## config.mk

```make
export PLATFORM = asap7
export DESIGN_NAME = fifo_ctrl
export DESIGN_NICKNAME = d
export VERILOG_FILES = /design/src/rtl/fifo_ctrl_pkg.sv /design/src/rtl/fifo_ptr.sv /design/src/rtl/fifo_ctrl.sv
export SDC_FILE = /design/constraint.sdc
export NUM_CORES = 1
export LEC_CHECK = 0
export BUFFER_PORTS_ARGS = -buffer_cell BUFx2_ASAP7_75t_R
export CAP_MARGIN = 0
export CORE_UTILIZATION = 59
export CORNER = TC
export CTS_CLUSTER_DIAMETER = 15
export DETAILED_ROUTE_END_ITERATION = 10
export HOLD_SLACK_MARGIN = 8.0
export PLACE_DENSITY_LB_ADDON = 0.1
export SLEW_MARGIN = 5
export SYNTH_ARGS = -nofsm -noshare
export SYNTH_HDL_FRONTEND = slang
export SYNTH_SLANG_ARGS = --single-unit
```

## constraint.sdc

```tcl
# times in ps, capacitances in fF
create_clock -name i_clk -period 886 [get_ports i_clk]
set_clock_uncertainty 20 [all_clocks]
set_input_delay 44.3 -clock i_clk [delete_from_list [all_inputs] [get_ports i_clk]]
set_output_delay 44.3 -clock i_clk [all_outputs]
set_load 2 [all_outputs]
```

## src/rtl/fifo_ctrl_pkg.sv

```systemverilog
// Shared definitions for the lane FIFO controller: default depth and the
// one-hot encodings of the control state machine.
package fifo_ctrl_pkg;

  localparam int DEPTH = 16;

  typedef enum logic [4:0] {
    ST_RESET  = 5'b00001,
    ST_INIT   = 5'b00010,
    ST_IDLE   = 5'b00100,
    ST_ACTIVE = 5'b01000,
    ST_ERROR  = 5'b10000
  } state_t;

endpackage

```

## src/rtl/fifo_ptr.sv

```systemverilog
// Wrapping address counter for one side of the FIFO; advances by one on each
// accepted transfer and rolls over naturally at 2**WIDTH.
module fifo_ptr #(
  parameter int WIDTH = 4
) (
  input  logic             i_clk,
  input  logic             i_reset,
  input  logic             i_en,
  output logic [WIDTH-1:0] o_ptr
);

  logic [WIDTH-1:0] r_ptr;

  always_ff @(posedge i_clk) begin
    if (i_reset) begin
      r_ptr <= '0;
    end else if (i_en) begin
      r_ptr <= r_ptr + WIDTH'(1);
    end
  end

  assign o_ptr = r_ptr;

endmodule

```

## src/rtl/fifo_ctrl.sv

```systemverilog
// Control and pointer manager for one switch-lane FIFO: turns push/pop into
// memory strobes, tracks occupancy and status flags, and runs the config FSM.
module fifo_ctrl
  import fifo_ctrl_pkg::*;
#(
  parameter int MAIN_SIZE       = $clog2(DEPTH),
  parameter int UMBRAL_ALTO_DEF = 12,
  parameter int UMBRAL_BAJO_DEF = 4
) (
  input  logic                 i_clk,
  input  logic                 i_reset,
  input  logic                 i_init,
  input  logic [MAIN_SIZE:0]   i_umbral_alto,
  input  logic [MAIN_SIZE:0]   i_umbral_bajo,
  input  logic                 i_push,
  input  logic                 i_pop,
  output logic                 o_write,
  output logic                 o_read,
  output logic [MAIN_SIZE-1:0] o_wr_ptr,
  output logic [MAIN_SIZE-1:0] o_rd_ptr,
  output logic [MAIN_SIZE:0]   o_fifo_count,
  output logic                 o_full,
  output logic                 o_empty,
  output logic                 o_almost_full,
  output logic                 o_almost_empty,
  output logic                 o_error,
  output logic [4:0]           o_state
);

  localparam logic [MAIN_SIZE:0] CNT_FULL = (MAIN_SIZE+1)'(2**MAIN_SIZE);
  localparam logic [MAIN_SIZE:0] ALTO_RST = (MAIN_SIZE+1)'(UMBRAL_ALTO_DEF);
  localparam logic [MAIN_SIZE:0] BAJO_RST = (MAIN_SIZE+1)'(UMBRAL_BAJO_DEF);

  state_t               r_state;
  state_t               w_state_next;
  logic [MAIN_SIZE:0]   r_count;
  logic [MAIN_SIZE:0]   w_count_next;
  logic [MAIN_SIZE:0]   r_alto_q;
  logic [MAIN_SIZE:0]   r_bajo_q;
  logic                 w_active;
  logic                 w_full;
  logic                 w_empty;
  logic                 w_wr_ok;
  logic                 w_rd_ok;
  logic                 w_overflow;
  logic                 w_underflow;
  logic                 w_cfg_valid;

  assign w_full   = (r_count == CNT_FULL);
  assign w_empty  = (r_count == '0);
  assign w_active = (r_state == ST_IDLE) || (r_state == ST_ACTIVE);

  // Requests are only meaningful while operating; elsewhere they are dropped silently.
  assign w_wr_ok     = w_active & i_push & ~w_full;
  assign w_rd_ok     = w_active & i_pop & ~w_empty;
  assign w_overflow  = w_active & i_push & w_full;
  assign w_underflow = w_active & i_pop & w_empty;

  assign w_cfg_valid = (r_bajo_q < r_alto_q) && (r_alto_q <= CNT_FULL);

  always_ff @(posedge i_clk) begin
    if (i_reset) begin
      r_state  <= ST_RESET;
      r_count  <= '0;
      r_alto_q <= ALTO_RST;
      r_bajo_q <= BAJO_RST;
    end else begin
      r_state <= w_state_next;
      r_count <= w_count_next;
      if (r_state == ST_INIT) begin
        r_alto_q <= i_umbral_alto;
        r_bajo_q <= i_umbral_bajo;
      end
    end
  end

  always_comb begin
    w_count_next = r_count;
    if (w_wr_ok && !w_rd_ok) begin
      w_count_next = r_count + (MAIN_SIZE+1)'(1);
    end else if (!w_wr_ok && w_rd_ok) begin
      w_count_next = r_count - (MAIN_SIZE+1)'(1);
    end
  end

  // INIT leaves on the thresholds captured in earlier cycles, not this cycle's inputs.
  always_comb begin
    w_state_next = r_state;
    case (r_state)
      ST_RESET: w_state_next = ST_INIT;
      ST_INIT: begin
        if (!i_init && w_cfg_valid) w_state_next = ST_IDLE;
      end
      ST_IDLE: begin
        if (w_underflow)  w_state_next = ST_ERROR;
        else if (i_init)  w_state_next = ST_INIT;
        else if (w_wr_ok) w_state_next = ST_ACTIVE;
      end
      ST_ACTIVE: begin
        if (w_overflow || w_underflow) w_state_next = ST_ERROR;
        else if (w_count_next == '0)   w_state_next = ST_IDLE;
      end
      ST_ERROR: w_state_next = ST_ERROR;
      default:  w_state_next = ST_RESET;
    endcase
  end

  fifo_ptr #(.WIDTH(MAIN_SIZE)) u_wr_ptr (
    .i_clk   (i_clk),
    .i_reset (i_reset),
    .i_en    (w_wr_ok),
    .o_ptr   (o_wr_ptr)
  );

  fifo_ptr #(.WIDTH(MAIN_SIZE)) u_rd_ptr (
    .i_clk   (i_clk),
    .i_reset (i_reset),
    .i_en    (w_rd_ok),
    .o_ptr   (o_rd_ptr)
  );

  assign o_write        = w_wr_ok;
  assign o_read         = w_rd_ok;
  assign o_fifo_count   = r_count;
  assign o_full         = w_full;
  assign o_empty        = w_empty;
  assign o_almost_full  = (r_count >= r_alto_q);
  assign o_almost_empty = (r_count <= r_bajo_q);
  assign o_error        = (r_state == ST_ERROR);
  assign o_state        = r_state;

endmodule

```

==> results of run 1 <==
[cell type report]
| cell class | instances | area [um2] | share of cell area [%] |
|---|---|---|---|
| timing repair buffer | 50 | 3.65 | 12.6 |
| sequential | 28 | 8.16 | 28.2 |
| clock buffer | 4 | 0.335 | 1.16 |
| multi-input combinational | 131 | 13.9 | 48.2 |
| tap | 46 | 1.34 | 4.64 |
| inverter | 34 | 1.49 | 5.14 |
[final timing paths]
path	slack (ps)	from	depth (start not counted)	to
setup reg to reg	486	o_fifo_count[0]$_SDFF_PP0_	8	o_state[3]$_SDFFE_PP0P_
setup / recovery	481	o_fifo_count[0]$_SDFF_PP0_	7	o_almost_empty
hold / removal	11	i_umbral_alto[0]	3	r_alto_q[0]$_SDFFE_PP0P_
hold reg to reg	49	u_rd_ptr.o_ptr[0]$_SDFFE_PP0P_	2	u_rd_ptr.o_ptr[0]$_SDFFE_PP0P_
[cells in the final DEF (no fill, tap or decap), types with 2 or more instances in the layout]
| cell | n |
|---|---|
| OAI21x1 | 4 |
| AND4x1 | 4 |
| OR3x1 | 9 |
| AO22x1 | 2 |
| BUFx2 | 53 |
| INVx1 | 34 |
| OA211x2 | 13 |
| AO21x1 | 17 |
| NAND2x1 | 9 |
| OA21x2 | 5 |
| AND3x1 | 15 |
| OR2x2 | 5 |
| XNOR2x2 | 7 |
| DFFHQNx1 | 28 |
| NOR2x1 | 6 |
| OR4x1 | 4 |
| AND2x2 | 9 |
| AND5x1 | 2 |
| AOI21x1 | 2 |
| MAJx2 | 8 |
[sequential cells by signal (all words and copies together) (netlist names)]
name            cells
u_rd_ptr.o_ptr      4
o_state             5
o_fifo_count        5
r_bajo_q            5
r_alto_q            5
u_wr_ptr.o_ptr      4
[kinds of logic after synthesis]
family / synth area share [%]
DFF: 33.3
AOI/OAI and AO/OA: 20.0
and+or+nand+nor: 26.6
xor gates and xnor gates: 5.94
buffers and inverters: 9.92
adders and majority gates: 4.28
[worst max-delay path: stages (launching register included)]
cell and delay [ps]:
DFFHQNx1 92, INVx1 41, NAND2x1 16, MAJx2 30, MAJx2 28, MAJx2 30, MAJx2 28, BUFx2 22
[power by group]
part           switching [mW]  total (mW)  internal (mW)
Clock                  0.0114      0.0170        0.00558
Sequential            0.00419      0.0475         0.0433
Combinational          0.0148      0.0301         0.0152
[routing by layer]
metal | up-vias | routed length, um
M1 | 777 | -
M2 | 1027 | 176
M3 | 101 | 236
M4 | 23 | 44
M5 | 0 | 22
M6 | 0 | 0
M7 | - | 0
[metrics by stage]
step                      power [mW]  util, %  setup slack [ps]
after global placement        0.0781     70.2               502
after floorplan               0.0747        -               522
after CTS                     0.0945     73.1               484
after detailed placement      0.0785     70.2               493
final                         0.0946     73.1               481
after global routing          0.0976     73.1               471
[repair_timing]
action | in CTS | in global routing
setup buffers | 0 | 0
hold endpoints to repair | 17 | 0
hold buffers | 11 | 0
==> flow_metrics.py, run 1 <==
metrics = {
    "status": {
        "status": "finished, final reports clean",
    },
    "floorplan": {
        "fp.dieArea_um2": 71.4,
        "die_y_um": 8.45,
        "core_um2": 39.6,
        "die_width_um": 8.45,
        "start_util_pct": 62.0,
        "ios": 40,
        "rows": 23,
    },
    "finish": {
        "layout.cells.non_filler": 293,
        "n_antenna_cell": 0,
        "nFillCells": 212,
        "nNetsFinal": 263,
        "layout-drive-gt1-share_pct": 42.5,
        "flow.area_growth_from_synthesis_pct": 17.8,
        "final_cell_area_um2": 28.9,
    },
    "global_route": {
        "grt_use_m4_pct": 3.18,
        "gr-usage-m3_pct": 18.5,
        "grt_overflow_total": 0,
        "grt_start_max_net_pins": 19,
        "first_global_vias": 1819,
        "grt_pass1_wl_um": 783,
        "grt_util_all_layers_pct": 8.75,
        "gr-max-usage-layer": "M3",
        "globalRoutem2Util_pct": 18.0,
    },
    "logic_synthesis": {
        "synth_area_leaders": "DFFHQNx1 33%, OA211x2 6.2%, AO21x1 6.1%, INVx1 6.1%, AND3x1 5.3%",
        "ys.flop_type": "DFFHQNx1",
        "synth_area_per_cell_um2": 0.121,
        "yosysWarnings": 1,
        "ys_seq_area_share_pct": 33.3,
        "synth_seq_cells": 28,
        "synth_cell_types": 33,
        "synth.largest_area_cell": "DFFHQNx1",
        "synth_top_area_share_pct": 33.3,
        "syn_inst": 203,
        "synth_nets": 218,
        "synthTopCellsByCount": "34 x INVx1, 28 x DFFHQNx1, 17 x AO21x1",
        "ys_async_sr_fraction_pct": 0,
        "yosysMostFrequentCell": "INVx1",
        "syn_area_um2": 24.5,
    },
    "timing": {
        "finalSetupViolCount": 0,
        "hold_viol": 0,
        "hold-worst-slack_ps": 11.2,
        "slew_viol_final": 0,
        "tns_ps": 0,
        "tightestPinTransition_ps": 122,
        "max_freq_mhz": 2470,
        "finalCritPeriodShare_pct": 45.7,
        "slew_headroom_pct": 62.0,
        "grt_setup_unrepaired": "false",
        "timing.final.crit_period_ps": 405,
    },
    "critical_path": {
        "crit_type": "reg -> out",
        "cp.arrival_ps": 341,
        "startpoint_type": "flip-flop",
        "worstSetupEndpointType": "output port",
        "critPathRequiredTime_ps": 822,
        "crit_path_max_fanout": 10,
    },
    "placed_design": {
        "numPortBuffers": 39,
        "place_area_um2": 27.8,
        "dp_hpwl_um": 377,
        "gp_congestion": 0.538,
        "dpl.cell_count": 278,
    },
    "clock_network": {
        "cts_root_buffer": "BUFx2",
        "cts_tree": "built",
        "numCtsBuffers": 3,
        "h-tree-depth": 1,
        "clockBufferDepth": 2,
        "post_cts_resized": 0,
        "clkLatencyLatePin_ps": 53,
        "cts.sinks": 28,
        "clk_pin_slew_ps": 48,
    },
    "drt": {
        "via_per_inst": 6.58,
        "postRouteAntennaNets": 0,
        "drtIter0Drc": 33,
        "routed-via-count": 1928,
        "drtPass1Iterations": 3,
        "drc": 0,
        "wl_per_cell_um": 1.63,
        "wirelength_um": 478,
    },
    "worst_hold_path": {
        "min_path_type": "in -> reg",
    },
    "job": {
        "cap_violations": 0,
    },
    "power_and_ir_drop": {
        "power_density_nw_per_um2": 3270,
        "vdd.ir_drop.worst_uv": 945,
        "p_leak_nw": 29.4,
    },
}
Note: power is estimated with default switching activity, not from simulation.
==> inputs of run 2 (changes only) <==
CORE_UTILIZATION = 50   (was 59)
clock period = 360 ps   (was 886 ps; I/O delays follow)
==> flow_metrics.py, run 2 (synthesis results as in run 1) <==
metrics = {
    "critical_path": {
        "r2r_setup_slack_ps": 1,
        "crit_type": "reg -> reg",
        "critPathRequiredTime_ps": 381,
        "critPathBufInv": 1,
        "slowest_stage": "DFFHQNx1",
        "reg2reg_depth": 9,
        "path_depth": 9,
        "cp.arrival_ps": 379,
        "slowest_delay_ps": 69,
        "startpoint_type": "flip-flop",
        "worstSetupEndpointType": "flip-flop",
        "crit_path_max_fanout": 4,
        "r2r_start": "o_fifo_count[4]$_SDFF_PP0_",
        "critical_path.top_delay_family": "compound AO/OA/AOI/OAI gates",
        "critPathLaunch": "o_fifo_count[4]$_SDFF_PP0_",
        "worstPathCellList": "AND5x2, OR4x2, AOI21x1, BUFx3, OAI21x1, OA211x2, OA21x2, OAI21x1, OA211x2",
    },
    "drt": {
        "postRouteAntennaNets": 0,
        "drtIter0Drc": 15,
        "route.m3.wl_um": 246,
        "via_per_inst": 6.21,
        "drtPass1Iterations": 3,
        "routed-via-count": 2142,
        "route.m4.wl_um": 55,
        "drc": 0,
        "wl_m2_um": 205,
        "wirelength_um": 527,
        "wl_per_cell_um": 1.53,
    },
    "floorplan": {
        "rows": 25,
        "fp.dieArea_um2": 81.1,
        "ios": 40,
        "die_width_um": 9.01,
        "core_um2": 47.0,
        "die_y_um": 9.01,
        "start_util_pct": 52.2,
    },
    "clock_network": {
        "clkLatencyLatePin_ps": 52,
        "cts.sinks": 28,
        "cts_tree": "built",
        "clk_pin_slew_ps": 46,
        "numCtsBuffers": 3,
        "cts_root_buffer": "BUFx2",
        "clockBufferDepth": 2,
        "h-tree-depth": 1,
    },
    "finish": {
        "layout_common_cells": "77 x BUFx2, 34 x INVx1, 28 x DFFHQNx1",
        "flow.area_growth_from_synthesis_pct": 33.9,
        "multi_input_area_um2": 14.0,
        "layout.cells.non_filler": 345,
        "final_common_cell": "BUFx2",
        "n_antenna_cell": 0,
        "nNetsFinal": 312,
        "nFillCells": 285,
        "fin_util_pct": 69.9,
        "seq_area_um2": 8.16,
        "layout-drive-gt1-share_pct": 52.2,
    },
    "worst_hold_path": {
        "hold_depth": 5,
        "min_path_type": "in -> reg",
        "hold_start": "i_init",
    },
    "timing": {
        "finalCritPeriodShare_pct": 99.6,
        "hold_viol": 0,
        "slew_viol_final": 0,
        "slew_headroom_pct": 61.4,
        "grt_setup_unrepaired": "true",
        "tns_ps": 0,
        "timing.final.crit_period_ps": 359,
        "max_freq_mhz": 2790,
        "finalSetupViolCount": 0,
        "tightestPinTransition_ps": 123,
    },
    "power_and_ir_drop": {
        "switching_power_mw": 0.0770,
        "p_leak_nw": 36.2,
        "pwr-share-clk_pct": 14.8,
        "vdd.ir_drop.worst_uv": 1630,
        "p_comb_share_pct": 37.8,
        "power_density_nw_per_um2": 7360,
        "seqPwrFrac_pct": 47.4,
        "switching_share_pct": 31.8,
        "internal_power_mw": 0.165,
    },
    "placed_design": {
        "dpl.cell_count": 301,
        "numPortBuffers": 39,
        "dp_hpwl_um": 386,
        "gp_congestion": 0.531,
    },
    "global_route": {
        "first_global_vias": 1977,
        "grt_overflow_total": 0,
        "grt_pass1_wl_um": 862,
        "grt_util_all_layers_pct": 8.34,
        "grt_start_max_net_pins": 19,
    },
    "job": {
        "cap_violations": 0,
    },
    "status": {
        "status": "finished, final reports clean",
    },
}
==> run 2: cell types whose count changed in the layout (fill, tap and decap cells not counted) <==
cell,previous run,this run
BUFx4f,1,0
AND3x1,15,14
BUFx3,0,25
AND3x2,1,2
BUFx2,53,77
==> run 2: metrics by stage <==
stage	cell area [um2]	worst slack [ps]	total power [mW]	hold slack, ps
2_1_floorplan	24.5	1.89	0.184	13.3
3_3_place_gp	29.6	10.7	0.199	33.6
3_5_place_dp	29.6	7.38	0.199	33.9
4_1_cts	32.4	0.930	0.240	8.21
5_1_grt	32.9	-6.06	0.249	11.8
6_report	32.9	1.41	0.242	10.8
==> run 2: path summary, 6_finish.rpt <==
| kind | to |
|---|---|
| setup / recovery | o_state[3]$_SDFFE_PP0P_ |
| hold reg to reg | u_rd_ptr.o_ptr[0]$_SDFFE_PP0P_ |
| setup reg to reg | o_state[3]$_SDFFE_PP0P_ |
| hold / removal | o_state[2]$_SDFFE_PP0P_ |
==> run 2: final cells by class <==
class / instances / share of cell area (%)
clock buffers: 3 / 0.665
repair buffers: 99 / 23.1
multi-input cells: 131 / 42.5
well taps: 50 / 4.44
inverters: 34 / 4.53
flip-flops and latches: 28 / 24.8
==> run 2: power by group through the flow <==
stage	clock network, mW	logic (mW)	registers [mW]
global route	0.0378	0.0959	0.115
finish	0.0357	0.0916	0.115
CTS	0.0361	0.0887	0.115
floorplan	0	0.0655	0.118
global placement	0	0.0794	0.119
detailed placement	0	0.0793	0.120
==> run 2: worst reg2reg max path, stage delays in order (launching register included) <==
cell and delay [ps]:
DFFHQNx1 69, AND5x2 40, OR4x2 51, AOI21x1 23, BUFx3 25, OAI21x1 12, OA211x2 39, OA21x2 26
OAI21x1 11, OA211x2 31
==> run 2: routing by layer <==
metal | up-vias | share of wire (%) | track usage [%]
M7 | - | 0 | 0
M6 | 0 | 0 | 0
M5 | 0 | 3.8 | 2.51
M4 | 21 | 10 | 2.81
M3 | 110 | 47 | 16.9
M2 | 1137 | 39 | 18.4
M1 | 874 | - | -
==> run 2: timing repair <==
action | CTS | global route
pin swaps | 0 | 7
setup endpoints to repair | 1 | 3
hold endpoints to repair | 19 | 1
resized for setup | 0 | 1
setup buffers | 2 | 6
hold buffers | 34 | 1
